This design was run with a modified .lib file in place of the original IHP SG13G2 PDK's. Gate delays, capacitances and power were changed (see the excerpt below), so these are not the results of the original IHP SG13G2. The PDK's .lef, .gds and wire RC files are unchanged.

**config.mk**
```make
export PLATFORM = ihp-sg13g2
export DESIGN_NAME = scan_encoder16x4_flat
export DESIGN_NICKNAME = d
export VERILOG_FILES = /design/src/rtl/scan_pkg.sv /design/src/rtl/scan_encoder16x4_if.sv /design/src/rtl/encoder4x2.sv /design/src/rtl/scan_encoder16x4.sv /design/src/flat_wrapper.sv
export SDC_FILE = /design/constraint.sdc
export NUM_CORES = 1
export LEC_CHECK = 0
export BUFFER_PORTS_ARGS = -buffer_cell sg13g2_buf_2
export CORE_ASPECT_RATIO = 1.75
export CORE_UTILIZATION = 40
export CTS_BUF_LIST = sg13g2_buf_16
export CTS_CLUSTER_DIAMETER = 80
export DETAILED_ROUTE_END_ITERATION = 12
export LIB_FILES = /design/modified/sg13g2_stdcell_typ_1p20V_25C.lib
export PLACE_DENSITY = 0.55
export SYNTH_ARGS = -nofsm -noshare
export SYNTH_HDL_FRONTEND = slang
export SYNTH_SLANG_ARGS = --single-unit
```
**constraint.sdc**
```tcl
create_clock -name clk -period 7.4 [get_ports clk]
set_clock_uncertainty 0.15 [all_clocks]
set_input_delay 0.37 -clock clk [delete_from_list [all_inputs] [get_ports clk]]
set_output_delay 0.37 -clock clk [all_outputs]
set_load 0.01 [all_outputs]
```
**src/rtl/scan_pkg.sv**
```systemverilog
// rtl/scan_pkg.sv - shared state encoding, widths and popcount for scan_encoder16x4
package scan_pkg;

    typedef enum logic [1:0] {
        IDLE = 2'b00,
        EMIT = 2'b01,
        DONE = 2'b10
    } state_t;

    localparam int N_LINES = 16;
    localparam int CODE_W  = 4;

    function automatic logic [CODE_W:0] popcount16(input logic [N_LINES-1:0] v);
        logic [CODE_W:0] c;
        c = '0;
        for (int i = 0; i < N_LINES; i++) begin
            c = c + (CODE_W+1)'(v[i]);
        end
        return c;
    endfunction

endpackage

```
**src/rtl/scan_encoder16x4_if.sv**
```systemverilog
// rtl/scan_encoder16x4_if.sv - request load and code handshake bundle
interface scan_encoder16x4_if;
    import scan_pkg::*;

    logic [N_LINES-1:0] req;
    logic               load;
    logic               ready;
    logic [CODE_W-1:0]  code;
    logic               valid;
    logic               busy;
    logic               done;
    logic [CODE_W:0]    remaining;

    modport master (
        output req, load, ready,
        input  code, valid, busy, done, remaining
    );

    modport slave (
        input  req, load, ready,
        output code, valid, busy, done, remaining
    );

endinterface

```
**src/rtl/encoder4x2.sv**
```systemverilog
// rtl/encoder4x2.sv - combinational 4-to-2 priority encoder, bit 3 highest
module encoder4x2 (
    input  logic [3:0] d,
    output logic [1:0] y,
    output logic       any
);

    always_comb begin
        y = 2'd0;
        if (d[3])      y = 2'd3;
        else if (d[2]) y = 2'd2;
        else if (d[1]) y = 2'd1;
    end

    assign any = |d;

endmodule

```
**src/rtl/scan_encoder16x4.sv**
```systemverilog
// rtl/scan_encoder16x4.sv - sequential 16-to-4 priority encoder, emits every set index highest first
module scan_encoder16x4
    import scan_pkg::*;
(
    input  logic              clk,
    input  logic              rst,
    scan_encoder16x4_if.slave bus
);

    state_t             state_q, state_d;
    logic [N_LINES-1:0] pending_q, pending_d;
    logic [N_LINES-1:0] cleared;
    logic [1:0]         nib_y [4];
    logic [3:0]         nib_any;
    logic [CODE_W-1:0]  enc_code;
    logic               enc_any;

    // Nibble encoders feed a second-level encoder that picks the highest non-empty nibble.
    for (genvar g = 0; g < 4; g++) begin : g_nib
        encoder4x2 u_nib (
            .d   (pending_q[4*g +: 4]),
            .y   (nib_y[g]),
            .any (nib_any[g])
        );
    end

    encoder4x2 u_top (
        .d   (nib_any),
        .y   (enc_code[3:2]),
        .any (enc_any)
    );

    assign enc_code[1:0] = nib_y[enc_code[3:2]];
    assign cleared       = pending_q & ~(N_LINES'(1) << enc_code);

    always_comb begin
        state_d   = state_q;
        pending_d = pending_q;
        case (state_q)
            IDLE: begin
                if (bus.load && (bus.req != '0)) begin
                    pending_d = bus.req;
                    state_d   = EMIT;
                end
            end
            EMIT: begin
                if (bus.ready) begin
                    pending_d = cleared;
                    if (cleared == '0) state_d = DONE;
                end
            end
            DONE:    state_d = IDLE;
            default: state_d = IDLE;
        endcase
    end

    always_ff @(posedge clk) begin
        if (rst) begin
            state_q   <= IDLE;
            pending_q <= '0;
        end else begin
            state_q   <= state_d;
            pending_q <= pending_d;
        end
    end

    // Outputs depend only on registered state; pending is nonzero throughout EMIT.
    assign bus.valid     = (state_q == EMIT) && enc_any;
    assign bus.code      = bus.valid ? enc_code : '0;
    assign bus.busy      = (state_q != IDLE);
    assign bus.done      = (state_q == DONE);
    assign bus.remaining = popcount16(pending_q);

endmodule

```
**src/flat_wrapper.sv**
```systemverilog
// flat-port wrapper written by rule: the top's interface ports become plain ports
module scan_encoder16x4_flat import scan_pkg::*;
  (clk, rst, bus_req, bus_load, bus_ready, bus_code, bus_valid, bus_busy, bus_done, bus_remaining);
  scan_encoder16x4_if bus_i ();
  input  logic clk;
  input  logic rst;
  input wire logic [$bits(bus_i.req)-1:0] bus_req;
  input wire logic [$bits(bus_i.load)-1:0] bus_load;
  input wire logic [$bits(bus_i.ready)-1:0] bus_ready;
  output wire logic [$bits(bus_i.code)-1:0] bus_code;
  output wire logic [$bits(bus_i.valid)-1:0] bus_valid;
  output wire logic [$bits(bus_i.busy)-1:0] bus_busy;
  output wire logic [$bits(bus_i.done)-1:0] bus_done;
  output wire logic [$bits(bus_i.remaining)-1:0] bus_remaining;
  assign bus_i.req = bus_req;
  assign bus_i.load = bus_load;
  assign bus_i.ready = bus_ready;
  assign bus_code = bus_i.code;
  assign bus_valid = bus_i.valid;
  assign bus_busy = bus_i.busy;
  assign bus_done = bus_i.done;
  assign bus_remaining = bus_i.remaining;
  scan_encoder16x4 u_core (.clk(clk), .rst(rst), .bus(bus_i));
endmodule
```
**ihp-sg13g2_excerpts/config.mk**
```make
# From ihp-sg13g2/config.mk (excerpt)
# The design's config.mk overrides what is set with ?=.
export DONT_USE_CELLS += \
sg13g2_lgcp_1 \
sg13g2_sighold \
sg13g2_slgcp_1 \
sg13g2_dfrbp_2
export IO_PLACER_V ?= Metal2
export IO_PLACER_H ?= Metal3
export CORE_MARGIN ?= 17.5
export PLACE_DENSITY ?= 0.65
export MIN_ROUTING_LAYER    ?= Metal2
export MAX_ROUTING_LAYER    ?= Metal5
```
**ihp-sg13g2_excerpts/tech.lef**
```lef
# From ihp-sg13g2/lef/sg13g2_tech.lef (excerpt)
LAYER Metal2
  TYPE ROUTING ;
  DIRECTION VERTICAL ;
  PITCH 0.48 ;
  WIDTH 0.20 ;
END Metal2
LAYER Metal3
  TYPE ROUTING ;
  DIRECTION HORIZONTAL ;
  PITCH 0.42 ;
  WIDTH 0.20 ;
END Metal3
LAYER Metal4
  TYPE ROUTING ;
  DIRECTION VERTICAL ;
  PITCH 0.48 ;
  WIDTH 0.20 ;
END Metal4
LAYER Metal5
  TYPE ROUTING ;
  DIRECTION HORIZONTAL ;
  PITCH 0.42 ;
  WIDTH 0.20 ;
END Metal5
# From ihp-sg13g2/lef/sg13g2_stdcell.lef (excerpt)
SITE CoreSite
  CLASS CORE ;
  SIZE 0.48 BY 3.78 ;
END CoreSite
```
**ihp-sg13g2_excerpts/setRC.tcl**
```tcl
# From ihp-sg13g2/setRC.tcl (excerpt)
# Resistance in kohm and capacitance in pF, per um of wire. Final timing uses extracted values instead.
set_layer_rc -layer Metal2 -resistance 2.53519E-03 -capacitance 1.69121E-04
set_layer_rc -layer Metal3 -resistance 1.54329E-03 -capacitance 1.82832E-04
set_layer_rc -layer Metal4 -resistance 6.31424E-04 -capacitance 1.66454E-04
set_layer_rc -layer Metal5 -resistance 6.84051E-04 -capacitance 8.57431E-05
set_wire_rc -signal -resistance 2.07259E-03 -capacitance 1.73072E-04
set_wire_rc -clock -resistance 2.48603E-03 -capacitance 1.44812E-04
```
**ihp-sg13g2_excerpts/modified/cells.lib**
```liberty
/* modified .lib (not the original values) */
/* Excerpt of the modified library that the flow read. Cells: for some kinds of gate, the type with
   the most instances after synthesis (run 1). It also covers part of the worst setup path after
   layout (run 1). Some of that path's arcs have their delay table, with only the index points near
   the path's slews and loads. Of an arc's conditions, only those that set its delay on the path are
   kept. Further tables are examples, with their first few index points only. Everything else is
   left out. */
/* /design/modified/sg13g2_stdcell_typ_1p20V_25C.lib (modified) */
library (sg13g2_stdcell_typ_1p20V_25C) {
  delay_model : table_lookup;
  capacitive_load_unit (1,pf);
  leakage_power_unit : "1pW";
  time_unit : "1ns";
  voltage_unit : "1V";
  nom_voltage : 1.2;
  power_lut_template (POWER_7x7ds1) {
    variable_1 : input_transition_time;
    variable_2 : total_output_net_capacitance;
  }
  lu_table_template (TIMING_DELAY_7x7ds1) {
    variable_1 : input_net_transition;
    variable_2 : total_output_net_capacitance;
  }
  power_lut_template (passive_POWER_7x1ds1) {
    variable_1 : input_transition_time;
  }
  cell (sg13g2_a21o_1) {
    area : 12.7008;
    pin (X) {
      direction : "output";
      function : "((A1*A2)+B1)";
      timing () {
        related_pin : "B1";
        timing_sense : positive_unate;
        timing_type : combinational;
        when : "(A1 * !A2)";
        cell_rise (TIMING_DELAY_7x7ds1) {
          index_1 ("0.0186, 0.0966, 0.174");
          index_2 ("0.001, 0.0234");
          values ( \
            "0.0597701, 0.134676", \
            "0.0982519, 0.174921", \
            "0.122266, 0.201572" \
          );
        }
      }
    }
    pin (A1) {
      direction : "input";
      capacitance : 0.00255453;
    }
    pin (A2) {
      direction : "input";
      capacitance : 0.0026389;
    }
    pin (B1) {
      direction : "input";
      capacitance : 0.00247373;
    }
  }
  cell (sg13g2_a21oi_1) {
    area : 9.072;
    cell_leakage_power : 167.136;
    pin (Y) {
      direction : "output";
      function : "!((A1*A2)+B1)";
      internal_power () {
        related_pin : "B1";
        rise_power (POWER_7x7ds1) {
          index_1 ("0.0186, 0.0966");
          index_2 ("0.001, 0.0234");
          values ( \
            "0.00141106, 0.0016926", \
            "0.00137366, 0.00153601" \
          );
        }
      }
    }
    pin (A1) {
      direction : "input";
      capacitance : 0.00283308;
    }
    pin (A2) {
      direction : "input";
      capacitance : 0.00286652;
    }
    pin (B1) {
      direction : "input";
      capacitance : 0.00270559;
    }
  }
  cell (sg13g2_and2_1) {
    area : 9.072;
    cell_leakage_power : 319.255;
    pin (X) {
      direction : "output";
      function : "(A*B)";
      timing () {
        related_pin : "B";
        timing_sense : positive_unate;
        timing_type : combinational;
        cell_rise (TIMING_DELAY_7x7ds1) {
          index_1 ("0.174, 0.3294, 0.6408");
          index_2 ("0.001, 0.0234");
          values ( \
            "0.157261, 0.247923", \
            "0.196178, 0.290071", \
            "0.249466, 0.353262" \
          );
        }
      }
    }
    pin (A) {
      direction : "input";
      capacitance : 0.00195777;
    }
    pin (B) {
      direction : "input";
      capacitance : 0.00195281;
    }
  }
  cell (sg13g2_buf_1) {
    area : 7.2576;
    cell_leakage_power : 166.579;
    pin (X) {
      direction : "output";
      function : "A";
    }
    pin (A) {
      direction : "input";
      capacitance : 0.00244446;
    }
  }
  cell (sg13g2_buf_2) {
    area : 9.072;
    pin (X) {
      direction : "output";
      function : "A";
      timing () {
        related_pin : "A";
        timing_sense : positive_unate;
        timing_type : combinational;
        cell_fall (TIMING_DELAY_7x7ds1) {
          index_1 ("0.0186, 0.0966");
          index_2 ("0.001, 0.0468, 0.078");
          values ( \
            "0.0750887, 0.150759, 0.193978", \
            "0.119714, 0.196983, 0.240308" \
          );
        }
      }
    }
    pin (A) {
      direction : "input";
      capacitance : 0.0028288;
    }
  }
  cell (sg13g2_dfrbpq_1) {
    area : 48.9888;
    cell_leakage_power : 740.248;
    pin (Q) {
      direction : "output";
      function : "IQ";
      timing () {
        related_pin : "CLK";
        timing_sense : non_unate;
        timing_type : rising_edge;
        cell_rise (TIMING_DELAY_7x7ds1) {
          index_1 ("0.0186, 0.0966");
          index_2 ("0.0234, 0.039, 0.0648");
          values ( \
            "0.327903, 0.392011, 0.498378", \
            "0.384359, 0.448638, 0.554476" \
          );
        }
      }
    }
    pin (CLK) {
      direction : "input";
      capacitance : 0.00221574;
      internal_power () {
        rise_power (passive_POWER_7x1ds1) {
          index_1 ("0.0186, 0.0966");
          values ( \
            "0.00695948, 0.00671611" \
          );
        }
      }
    }
    pin (D) {
      direction : "input";
      capacitance : 0.0011357;
    }
    pin (RESET_B) {
      direction : "input";
      capacitance : 0.00406933;
    }
    ff (IQ,IQN) {
      clear : "RESET_B'";
      clocked_on : "CLK";
      next_state : "D";
    }
  }
  cell (sg13g2_inv_1) {
    area : 5.4432;
    cell_leakage_power : 64.8933;
    pin (Y) {
      direction : "output";
      function : "!(A)";
      timing () {
        related_pin : "A";
        timing_sense : negative_unate;
        timing_type : combinational;
        cell_rise (TIMING_DELAY_7x7ds1) {
          index_1 ("0.0186, 0.0966");
          index_2 ("0.001, 0.0234");
          values ( \
            "0.0180969, 0.0747093", \
            "0.0350534, 0.112094" \
          );
        }
      }
    }
    pin (A) {
      direction : "input";
      capacitance : 0.00217926;
    }
  }
  cell (sg13g2_mux2_1) {
    area : 18.144;
    cell_leakage_power : 411.386;
    pin (X) {
      direction : "output";
      function : "(!S*A0)+(S*A1)";
      timing () {
        related_pin : "S";
        timing_sense : negative_unate;
        timing_type : combinational;
        when : "(A0 * !A1)";
        cell_fall (TIMING_DELAY_7x7ds1) {
          index_1 ("0.174, 0.3294, 0.6408");
          index_2 ("0.001, 0.0234");
          values ( \
            "0.216458, 0.290251", \
            "0.250636, 0.324535", \
            "0.300627, 0.374553" \
          );
        }
      }
    }
    pin (A0) {
      direction : "input";
      capacitance : 0.00278055;
    }
    pin (A1) {
      direction : "input";
      capacitance : 0.00288461;
    }
    pin (S) {
      direction : "input";
      capacitance : 0.00505031;
    }
  }
  cell (sg13g2_nand2_1) {
    area : 7.2576;
    cell_leakage_power : 163.304;
    pin (Y) {
      direction : "output";
      function : "!(A*B)";
    }
    pin (A) {
      direction : "input";
      capacitance : 0.00222217;
    }
    pin (B) {
      direction : "input";
      capacitance : 0.00229315;
    }
  }
  cell (sg13g2_nand4_1) {
    area : 10.8864;
    pin (Y) {
      direction : "output";
      function : "!(A*B*C*D)";
      timing () {
        related_pin : "A";
        timing_sense : negative_unate;
        timing_type : combinational;
        cell_fall (TIMING_DELAY_7x7ds1) {
          index_1 ("0.0186, 0.0966");
          index_2 ("0.001, 0.0234");
          values ( \
            "0.0628564, 0.259831", \
            "0.0916122, 0.296451" \
          );
        }
      }
    }
    pin (A) {
      direction : "input";
      capacitance : 0.00221069;
    }
    pin (B) {
      direction : "input";
      capacitance : 0.00231796;
    }
    pin (C) {
      direction : "input";
      capacitance : 0.00233238;
    }
    pin (D) {
      direction : "input";
      capacitance : 0.00230949;
    }
  }
  cell (sg13g2_nor2_1) {
    area : 7.2576;
    cell_leakage_power : 132.678;
    pin (Y) {
      direction : "output";
      function : "!(A+B)";
    }
    pin (A) {
      direction : "input";
      capacitance : 0.00319271;
    }
    pin (B) {
      direction : "input";
      capacitance : 0.00306501;
    }
  }
  cell (sg13g2_nor4_1) {
    area : 10.8864;
    pin (Y) {
      direction : "output";
      function : "!(A+B+C+D)";
      timing () {
        related_pin : "B";
        timing_sense : negative_unate;
        timing_type : combinational;
        cell_rise (TIMING_DELAY_7x7ds1) {
          index_1 ("0.0186, 0.0966");
          index_2 ("0.001, 0.0234");
          values ( \
            "0.130948, 0.445823", \
            "0.160521, 0.476846" \
          );
        }
      }
    }
    pin (A) {
      direction : "input";
      capacitance : 0.00313609;
    }
    pin (B) {
      direction : "input";
      capacitance : 0.00315315;
    }
    pin (C) {
      direction : "input";
      capacitance : 0.00312095;
    }
    pin (D) {
      direction : "input";
      capacitance : 0.00297422;
    }
  }
  cell (sg13g2_o21ai_1) {
    area : 9.072;
    cell_leakage_power : 163.366;
    pin (Y) {
      direction : "output";
      function : "!((A1+A2)*B1)";
      timing () {
        related_pin : "A1";
        timing_sense : negative_unate;
        timing_type : combinational;
        cell_rise (TIMING_DELAY_7x7ds1) {
          index_1 ("0.0186, 0.0966, 0.174");
          index_2 ("0.001, 0.0234");
          values ( \
            "0.106278, 0.355567", \
            "0.151604, 0.407091", \
            "0.181076, 0.451186" \
          );
        }
      }
      internal_power () {
        related_pin : "B1";
        rise_power (POWER_7x7ds1) {
          index_1 ("0.0186, 0.0966, 0.174");
          index_2 ("0.001, 0.0234");
          values ( \
            "0.00162257, 0.00211461", \
            "0.00147563, 0.00188848", \
            "0.00161769, 0.00174989" \
          );
        }
      }
    }
    pin (A1) {
      direction : "input";
      capacitance : 0.00286582;
    }
    pin (A2) {
      direction : "input";
      capacitance : 0.00283951;
    }
    pin (B1) {
      direction : "input";
      capacitance : 0.00272819;
    }
  }
  cell (sg13g2_or2_1) {
    area : 9.072;
    cell_leakage_power : 187.279;
    pin (X) {
      direction : "output";
      function : "(A+B)";
      timing () {
        related_pin : "A";
        timing_sense : positive_unate;
        timing_type : combinational;
        cell_rise (TIMING_DELAY_7x7ds1) {
          index_1 ("0.0186, 0.0966");
          index_2 ("0.001, 0.0234");
          values ( \
            "0.0620034, 0.134575", \
            "0.102883, 0.176031" \
          );
        }
      }
    }
    pin (A) {
      direction : "input";
      capacitance : 0.00229594;
    }
    pin (B) {
      direction : "input";
      capacitance : 0.00213632;
    }
  }
  cell (sg13g2_tiehi) {
    area : 7.2576;
    cell_leakage_power : 131.229;
    pin (L_HI) {
      direction : "output";
      function : "1";
    }
  }
  cell (sg13g2_xnor2_1) {
    area : 14.5152;
    cell_leakage_power : 222.034;
    pin (Y) {
      direction : "output";
      function : "!(A^B)";
      timing () {
        related_pin : "A";
        timing_sense : positive_unate;
        timing_type : combinational;
        when : "B";
        cell_fall (TIMING_DELAY_7x7ds1) {
          index_1 ("0.0966, 0.174");
          index_2 ("0.001, 0.0234");
          values ( \
            "0.157966, 0.301467", \
            "0.192658, 0.336866" \
          );
        }
      }
    }
    pin (A) {
      direction : "input";
      capacitance : 0.00612775;
    }
    pin (B) {
      direction : "input";
      capacitance : 0.00554626;
    }
  }
}
```
Results with the modified .lib:
======== Cells and area after synthesis (run 1), for the excerpt's cell types ========
instances and area
  cell type                      count  total area (µm²)
  a21oi_1                        35     317.5
  nor2_1                         35     254.0
  o21ai_1                        31     281.2
  nand2_1                        27     196.0
  buf_1                          20     145.2
  dfrbpq_1                       18     881.8
  xnor2_1                        18     261.3
  inv_1                          17     92.5
  nand4_1                        11     119.8
  a21o_1                         10     127.0
  nor4_1                         10     108.9
  or2_1                          9      81.6
  and2_1                         8      72.6
  mux2_1                         4      72.6
  buf_2                          1      9.1
  tiehi                          1      7.3
  types not in the excerpt (14)  76     861.4
  all cells                      331    3889.7

======== Cell delays on the worst setup path of the routed design (run 1) ========
With extracted wires. A load is pins plus wire; the timer also models wire resistance, so a delay can differ from the table's value at that load.
launch
  path type ............................... register to output
  launch clock arrival .................... 0.1694 ns
arcs
  cell type  arc     transitions  input wire delay (ns)  slew at the input (ns)  load capacitance (pF)  arc delay (ns)
  dfrbpq_1   CLK->Q  rise->rise   0.0000                 0.0252                  0.0369                 0.3879
  xnor2_1    B->Y    rise->rise   0.0004                 0.2288                  0.0135                 0.2904
  xor2_1     B->X    rise->rise   0.0001                 0.2426                  0.0208                 0.3806
  xnor2_1    A->Y    rise->rise   0.0002                 0.3131                  0.0164                 0.3506
  mux2_1     S->X    rise->fall   0.0003                 0.2788                  0.0050                 0.2528
  nor4_1     B->Y    fall->rise   0.0001                 0.0467                  0.0108                 0.2798
  and2_1     B->X    rise->rise   0.0002                 0.2786                  0.0175                 0.2518
  a21o_1     B1->X   rise->rise   0.0002                 0.1087                  0.0063                 0.1202
  nand4_1    A->Y    rise->fall   0.0000                 0.0455                  0.0076                 0.1320
  xnor2_1    A->Y    fall->fall   0.0001                 0.1417                  0.0042                 0.1986
  buf_2      A->X    fall->fall   0.0000                 0.0815                  0.0130                 0.1312
end of the path
  arrival time ............................ 2.9469 ns
  required time ........................... 6.8800 ns
  slack ................................... 3.9331 ns

Results with the modified .lib:
==> reports/summary.txt, run 1 <==
sequential area share after synthesis: 22.7%
NetSw: 164 µW
clock share of power: 29.2%
post-synthesis average cell area: 11.8 µm²
Min-Delay Path Depth: 2
final hold violations: 0
setup violators final: 0
CP top delay family: XOR/XNOR gates
die height: 165 µm
Initial DRC Count: 243
Gate power share: 47.1%
Via density: 6.73
CP Capture Type: output pin
Fin Setup TNS: 0 ps
Post-Syn Instances: 331
total power: 418 µW
Synth top area share: 22.7%
clk sinks: 18
GP Congestion: 0.528
Synth area leaders: dfrbpq_1, a21oi_1, o21ai_1
Max rail drop VDD: 0.821 mV
latest clock arrival within the worst-skew pair: 170 ps
Setup Crit Path Kind: flop to output pin
n_taps: 0
ANT nets after route: 0
Leak: 688 nW
Worst Setup Start Kind: flop
R2R Path End: u_core.state_q[1]$_SDFFE_PP0P_
fin nets: 408
max-fanout violation count: 0
period utilization: 46.8%
initial antenna violation count: 0
Crit Reg-Reg Startpoint: u_core.pending_q[11]$_SDFFE_PP0P_
vias in the first global route: 2,550
DRC viols: 0
Placement Cell Area: 0.00431 mm²
status: finished clean
RSZ-0062 raised after global routing: false
number of diodes: 0
Clk pin slew, worst setup/hold paths: 30 ps
htree depth: 2
die footprint: 0.0181 mm²
actual slew at the worst max-slew pin: 496 ps
I/O pin cnt: 32
Global Route Usage Sum: 8.22%
Pre-antenna DRT Iters: 4
hold_ws: 271 ps
part of the power in registers: 23.7%
GRT Metal3 Usage: 9.47%
Hold Startpoint: rst
postcts setup bufs: 0
grt ovf: 0
wire length per cell: 25.8 µm
Synth-to-Final Area Change: 16.8%
Hold EP: u_core.pending_q[0]$_SDFFE_PP0P_
fin. max-slew vios: 0
CP peak stage delay: 390 ps
CTS tree: built
root buffer cell: buf_16
Seq cells post-synth: 18
CP required: 6880 ps
cts repair resizes: 0
DP HPWL: 8240 µm
Die Wd: 110 µm
max-cap violation count: 0
WP data arrival: 2950 ps
Internal: 254 µW
starting density of the core: 40.9%
Max clock buf depth: 2
largest net degree at the start of global routing: 9
Final Instance Area: 0.00455 mm²
Fmax achieved: 288 MHz
final WL: 10,000 µm
Crit path top cell by count: xnor2_1
layout cell share with drive strength beyond 1: 9.79%
Rows: 34
commonest cells after routing, fill and taps aside: nor2_1, a21oi_1, o21ai_1, buf_2, nand2_1
P per Cell Area: 92.0 mW/mm²
Metal4 usage: 0.277%
cell accounting for the most synthesized area: dfrbpq_1
crit-path cells: xnor2_1 > xor2_1 > xnor2_1 > mux2_1 > nor4_1 > and2_1 > a21o_1 > nand4_1 > xnor2_1 > buf_2
Yosys cell types: 30
CP max stage cell: dfrbpq_1
Core Area: 0.00950 mm²
CP bufs+invs: 1
worst hold-check path type: input port to flop
worst reg2reg path depth: 10
first-pass GRT wire length: 16,400 µm
sw frac: 39.2%
GRT busiest layer: Metal2
total number of vias: 2,610
worst-path fanout max: 8
Metal2 usage: 25.8%
mapped cell area: 0.00389 mm²
PortBufs: 31
Num CTS Buffers: 5
Ys Warns: 1
Final Critical Period: 3470 ps
flop-to-flop setup slack: 4560 ps
Slew headroom: 80.2%
Hold-fix buffers, CTS: 0
power by group through the flow:
stage / Clock, mW / Combinational, mW / Sequential [mW]
final: 0.122 / 0.197 / 0.0989
after floorplan: 0 / 0.139 / 0.0965
after detailed placement: 0 / 0.196 / 0.0997
after CTS: 0.124 / 0.197 / 0.0990
after global placement: 0 / 0.195 / 0.0996
after global routing: 0.127 / 0.221 / 0.100
cells by family (layout without fill, tap and decap cells):
family,count (synthesis),count (layout),share of synthesized area [%]
multiplexers,4,4,1.87
flip-flops,18,18,22.7
AND/OR/NAND/NOR,152,152,35.6
buffers and inverters,38,78,6.34
AO/OA/AOI/OAI,96,96,25.1
XOR/XNOR,22,22,8.21
other,1,18,0.187
worst max-delay path by stage:
stage / startpoint / endpoint / slack [ps] / cells after the start
3_5_place_dp: u_core.pending_q[1]$_SDFFE_PP0P_ / bus_remaining[2] / 4130 / 10
2_1_floorplan: u_core.pending_q[2]$_SDFFE_PP0P_ / bus_remaining[3] / 4140 / 10
3_3_place_gp: u_core.pending_q[1]$_SDFFE_PP0P_ / bus_remaining[2] / 4170 / 10
4_1_cts: u_core.pending_q[1]$_SDFFE_PP0P_ / bus_remaining[2] / 3930 / 10
5_1_grt: u_core.pending_q[1]$_SDFFE_PP0P_ / bus_remaining[2] / 3700 / 10
6_report: u_core.pending_q[1]$_SDFFE_PP0P_ / bus_remaining[2] / 3930 / 10
routing by layer:
| layer | up-vias | part of all wire, % | routed length [µm] |
|---|---|---|---|
| Metal1 | 1298 | - | - |
| Metal4 | 0 | 9.2 | 924 |
| Metal5 | - | 0 | 0 |
| Metal2 | 1195 | 57 | 5680 |
| Metal3 | 117 | 34 | 3420 |
stage by stage:
stage | utilization, % | setup WS, ps | cells
2_1_floorplan | - | 4140 | 348
6_report | 47.8 | 3930 | 388
3_5_place_dp | 45.3 | 4130 | 381
3_3_place_gp | 45.3 | 4170 | 381
4_1_cts | 47.8 | 3930 | 388
5_1_grt | 47.8 | 3700 | 388
sequential cells by signal (all words and copies together) (netlist names):
register,count
u_core.state_q,2
u_core.pending_q,16
cells in the mapped netlist:
library cell and number:
a21o_1 10, and4_1 5, a21oi_1 35, mux2_1 4
nor3_2 1, tiehi 1, nand2b_1 6, dfrbpq_1 18
or4_1 2, nor3_1 12, xor2_1 4, nand4_1 11
buf_2 1, a22oi_1 11, inv_1 17, nor2b_1 5
and3_1 1, nor4_1 10, or2_1 9, a221oi_1 8
nand3_1 11, o21ai_1 31, a21oi_2 1, nand3b_1 2
or3_1 7, buf_1 20, nor2_1 35, nand2_1 27
and2_1 8, xnor2_1 18
cell type report:
type,count,area [µm²]
clock buffers,5,227
clock inverters,2,10.9
fillers,624,4960
inverters,17,92.5
multi-input cells,274,2750
flip-flops and latches,18,882
tie cells,18,131
repair buffers,54,448
worst register-to-register path, stage by stage (launching register included):
cell,delay [ps]
dfrbpq_1,310
buf_1,190
nor4_1,420
o21ai_1,170
o21ai_1,130
nand2_1,150
o21ai_1,290
and4_1,300
nand4_1,140
nor3_1,230
and2_1,170
Power figures use the tool's default switching activity.
==> run 2, diff against run 1 <==
Settings changed: ABC_AREA from default to 1, PLACE_DENSITY 0.55 to 0.56.
Clock period 7.4 ns to 3.6 ns, I/O delays scaled along.
Results with the modified .lib:
==> reports/summary.txt, run 2 <==
Final Core Density: 49.5%
Setup Crit Path Kind: flop to output pin
cell accounting for the most synthesized area: dfrbpq_1
die height: 155 µm
starting density of the core: 41.3%
Global Route Usage Sum: 7.01%
top post-synthesis cells by count: nand2_1, inv_1, o21ai_1, a21oi_1, nand3_1
period utilization: 72.2%
number of diodes: 0
Leak: 550 nW
latest clock arrival within the worst-skew pair: 170 ps
Worst Setup Start Kind: flop
P per Cell Area: 293 mW/mm²
CP Capture Type: output pin
DRC viols: 0
Die Wd: 104 µm
clk sinks: 18
vias in the first global route: 1,995
I/O pin cnt: 32
commonest non-fill, non-tap cell in the layout: nand2_1
Largest regs: u_core.pending_q x16, u_core.state_q x2
Pre-antenna DRT Iters: 4
Main synth FF type: dfrbpq_1
fin nets: 385
Initial DRC Count: 125
max reg flops: 16
n_taps: 0
GP Congestion: 0.492
Hold-fix buffers, CTS: 0
Crit path top cell by count: nand2_1
Post-Syn Instances: 307
CP max stage cell: dfrbpq_1
WP data arrival: 2270 ps
grt ovf: 0
status: finished clean
Clk pin slew, worst setup/hold paths: 30 ps
Fmax achieved: 385 MHz
die footprint: 0.0161 mm²
Rows: 31
Max clock buf depth: 2
commonest cells after routing, fill and taps aside: nand2_1, inv_1, o21ai_1
Slew headroom: 87.0%
Max rail drop VDD: 15.9 mV
Via density: 5.51
first-pass GRT wire length: 12,200 µm
CP required: 3270 ps
final hold violations: 0
Fin Setup TNS: 0 ps
largest net degree at the start of global routing: 9
post-synthesis average cell area: 10.8 µm²
CP top delay family: simple AND/OR/NAND/NOR gates
max-fanout violation count: 0
Yosys cell types: 23
Top reg by flops: u_core.pending_q
htree depth: 2
ANT nets after route: 0
Core Area: 0.00799 mm²
crit-path cells: inv_2 > nand2_2 > nand3_1 > nand3_1 > nand2_1 > a21oi_1 > nand2b_1 > nand2_2 > nand2_1 > nand2_1 > nand2_1 > nand2_2 > nand2_1 > nand2_2 > nand2b_1 > nand2_2 > nand2_2 > nand2_2 > nand2_1 > nand2_1 > nand2_1 > buf_2
setup violators final: 0
Num CTS Buffers: 5
final WL: 7590 µm
Final Critical Period: 2600 ps
cts repair resizes: 0
CTS tree: built
Synth area leaders: dfrbpq_1, nand2_1, o21ai_1
Synth-to-Final Area Change: 19.9%
root buffer cell: buf_16
total power: 1.16 mW
Seq cells post-synth: 18
worst hold-check path type: input port to flop
DP HPWL: 6410 µm
max-cap violation count: 0
RSZ-0062 raised after global routing: false
worst-path fanout max: 6
Synth top area share: 26.7%
layout cell share with drive strength beyond 1: 20.0%
initial antenna violation count: 0
mapped cell area: 0.00330 mm²
total number of vias: 2,010
fin. max-slew vios: 0
Ys Warns: 1
sequential area share after synthesis: 26.7%
most common cell in the netlist: nand2_1
postcts setup bufs: 0
CP peak stage delay: 370 ps
CP bufs+invs: 2
PortBufs: 31
actual slew at the worst max-slew pin: 326 ps
wire length per cell: 20.8 µm
run 2: cell type report:
type / count / area [µm²]
fillers: 549 / 4030
multi-input cells: 228 / 2050
flip-flops and latches: 18 / 882
repair buffers: 40 / 347
inverters: 54 / 310
clock buffers: 5 / 227
tie cells: 18 / 131
clock inverters: 2 / 10.9
run 2: cell families after synthesis:
group	Yosys count	synth area share (%)
other cells	1	0.220
flops	18	26.7
simple gates	151	39.3
xor+xnor	5	2.20
compound gates	72	20.7
buf+inv	60	10.9
run 2: where the power goes:
part           internal (mW)  total [mW]  switching [mW]
Sequential             0.210       0.253          0.0428
Combinational          0.230       0.659           0.430
Clock                  0.179       0.249          0.0693
Total                  0.619        1.16           0.542
run 2: worst paths after layout:
path / from / end / slack, ps / cells past startpoint
worst max register to register: u_core.pending_q[10]$_SDFFE_PP0P_ / u_core.state_q[0]$_SDFFE_PP0P_ / 1130 / 16
worst min register to register: u_core.pending_q[14]$_SDFFE_PP0P_ / u_core.pending_q[14]$_SDFFE_PP0P_ / 300 / 2
worst min-delay path: rst / u_core.pending_q[15]$_SDFFE_PP0P_ / 30 / 2
worst max-delay path: u_core.pending_q[1]$_SDFFE_PP0P_ / bus_remaining[3] / 1000 / 22
run 2: worst reg2reg max path, stage delays in order, from the launching register on:
cell and delay (ps):
dfrbpq_1 350, nor2_2 120, nand3_1 170, inv_1 70, nand2_2 90, o21ai_1 210
a21oi_2 150, nor2_2 130, nand2_2 70, o21ai_1 210, nand3_1 150, nor3_2 150
nand2_2 80, a21oi_2 80, nand2_1 60, nand2_1 40, inv_1 20
run 2: routing by layer:
| metal | wire, µm | up-vias | global-route usage (%) | share of wire [%] |
|---|---|---|---|---|
| Metal5 | 0 | - | 0 | 0 |
| Metal4 | 199 | 0 | 0 | 2.6 |
| Metal3 | 2520 | 35 | 8.31 | 33 |
| Metal2 | 4870 | 868 | 21.6 | 64 |
| Metal1 | - | 1107 | - | - |
run 2: stage by stage:
step / hold WS, ps / setup WS [ps] / instances / cell area, µm²
after floorplan: 101 / 1600 / 324 / 3420
after global placement: 205 / 1130 / 358 / 3720
after detailed placement: 210 / 1180 / 358 / 3720
after CTS: 19.7 / 976 / 365 / 3960
after global routing: 29.4 / 696 / 365 / 3960
final: 32.1 / 1000 / 365 / 3960
==> run 3, diff against run 2 <==
Settings changed: ABC_AREA 1 to 0, PLACE_DENSITY 0.56 to 0.55.
Clock period 3.6 ns to 2.6 ns, I/O delays scaled along.
Results with the modified .lib:
==> reports/summary.txt, run 3 (synthesized netlist as in run 1, its figures left out) <==
Core Area: 0.00950 mm²
post-placement cell count: 418
Placement Cell Area: 0.00460 mm²
die height: 165 µm
Hold Startpoint: rst
fin. max-slew vios: 0
NetSw: 513 µW
part of the power in registers: 20.6%
I/O pin cnt: 32
fin nets: 459
Final Core Density: 52.9%
Hold-fix buffers, CTS: 0
n_taps: 0
grt ovf: 0
worst hold-check path type: input port to flop
vias in the first global route: 2,541
worst reg2reg path depth: 12
DRC viols: 0
commonest cells after routing, fill and taps aside: buf_1, buf_2, nor2_1
GP Congestion: 0.510
Min-Delay Path Depth: 2
final WL: 10,800 µm
wire length per cell: 24.4 µm
CP required: 2320 ps
Global Route Usage Sum: 8.39%
total power: 1.31 mW
sw frac: 39.0%
Synth-to-Final Area Change: 29.1%
Initial DRC Count: 255
max-fanout violation count: 0
number of diodes: 0
period utilization: 111%
Setup Crit Path Kind: flop to output pin
Internal: 801 µW
clock share of power: 26.8%
initial antenna violation count: 0
final cell count without fillers: 440
max-cap violation count: 0
P per Cell Area: 262 mW/mm²
actual slew at the worst max-slew pin: 455 ps
Pre-antenna DRT Iters: 5
RSZ-0062 raised after global routing: true
latest clock arrival within the worst-skew pair: 170 ps
CP Capture Type: output pin
Max clock buf depth: 2
worst-path fanout max: 5
PortBufs: 31
Hold EP: u_core.pending_q[0]$_SDFFE_PP0P_
failing checks: negative setup slack
hold_ws: 12.5 ps
Final Critical Period: 2870 ps
pre-CTS setup slack: -127 ps
Clk pin slew, worst setup/hold paths: 30 ps
Max rail drop VDD: 2.42 mV
Largest regs: u_core.pending_q x16, u_core.state_q x2
Die Wd: 110 µm
die footprint: 0.0181 mm²
root buffer cell: buf_16
Rows: 34
WP data arrival: 2590 ps
flop-to-flop setup slack: 160 ps
CTS tree: built
status: complete, but fails checks
Fin Setup TNS: -911 ps
Fmax achieved: 348 MHz
largest net degree at the start of global routing: 9
starting density of the core: 40.9%
setup violators final: 4
final hold violations: 0
commonest non-fill, non-tap cell in the layout: buf_1
total number of vias: 2,809
Leak: 625 nW
layout cell share with drive strength beyond 1: 14.3%
Via density: 6.38
DP HPWL: 8820 µm
Crit Reg-Reg Startpoint: u_core.pending_q[13]$_SDFFE_PP0P_
ANT nets after route: 0
max reg flops: 16
Num CTS Buffers: 5
Top reg by flops: u_core.pending_q
Slew headroom: 81.9%
htree depth: 2
clk sinks: 18
Worst Setup Start Kind: flop
first-pass GRT wire length: 16,500 µm
Gate power share: 52.6%
Final Instance Area: 0.00502 mm²
final worst slack: -274 ps
R2R Path End: u_core.pending_q[9]$_SDFFE_PP0P_
==> run 3: changes by cell type in the layout (fill, tap and decap cells not counted), moves of 14 or more <==
cell     previous run  this run
nand3_1            28        11
nand2_2            18         0
nand2_1            71        27
xnor2_1             4        18
inv_1              49        20
buf_1               9        61
nor2_1             10        35
==> run 3: layout make-up <==
| type | count | area, µm² |
|---|---|---|
| Clock buffer | 5 | 227 |
| Clock inverter | 3 | 16.3 |
| Fill cell | 613 | 4480 |
| Multi-Input combinational cell | 274 | 2800 |
| Timing Repair Buffer | 105 | 867 |
| Sequential cell | 18 | 889 |
| Inverter | 17 | 92.5 |
| Tie cell | 18 | 131 |
==> run 3: worst max-delay path by stage <==
stage,from,slack (ps),depth (start not counted),endpoint
after floorplan,u_core.pending_q[4]$_SDFFE_PP0P_,-330,9,bus_remaining[2]
after global placement,u_core.pending_q[4]$_SDFFE_PP0P_,-70,11,bus_remaining[3]
after detailed placement,u_core.pending_q[4]$_SDFFE_PP0P_,-130,11,bus_remaining[3]
after CTS,u_core.pending_q[2]$_SDFFE_PP0P_,-240,12,bus_remaining[2]
after global routing,u_core.pending_q[4]$_SDFFE_PP0P_,-420,12,bus_remaining[2]
final,u_core.pending_q[1]$_SDFFE_PP0P_,-270,14,bus_remaining[3]
==> run 3: power groups by stage <==
stage / logic, mW / registers (mW) / clock network, mW
detailed placement: 0.637 / 0.273 / 0
CTS: 0.660 / 0.271 / 0.355
global route: 0.763 / 0.274 / 0.368
floorplan: 0.397 / 0.275 / 0
finish: 0.691 / 0.271 / 0.352
global placement: 0.631 / 0.273 / 0
==> run 3: repair_timing <==
item | in CTS | in global routing
resized for setup | 6 | 10
pin swaps | 15 | 27
hold endpoints to repair | 0 | 0
setup buffers | 6 | 10
setup endpoints to repair | 4 | 6
==> run 3: routing by layer <==
layer / track usage, % / up-vias / routed length, µm
Metal5: 0 / - / 0
Metal4: 0.830 / 0 / 1290
Metal3: 8.76 / 165 / 3380
Metal2: 27.0 / 1248 / 6090
Metal1: - / 1396 / -
==> run 3: critical path, cell delays in order, from the launching register on <==
cell and delay, ps:
dfrbpq_2 270, xnor2_1 210, xnor2_1 210, buf_2 150, buf_4 100, buf_8 90, buf_2 100, nand4_1 50
and4_1 240, nand3_1 210, a221oi_1 240, or3_1 170, and4_1 210, nor3_2 60, buf_2 120
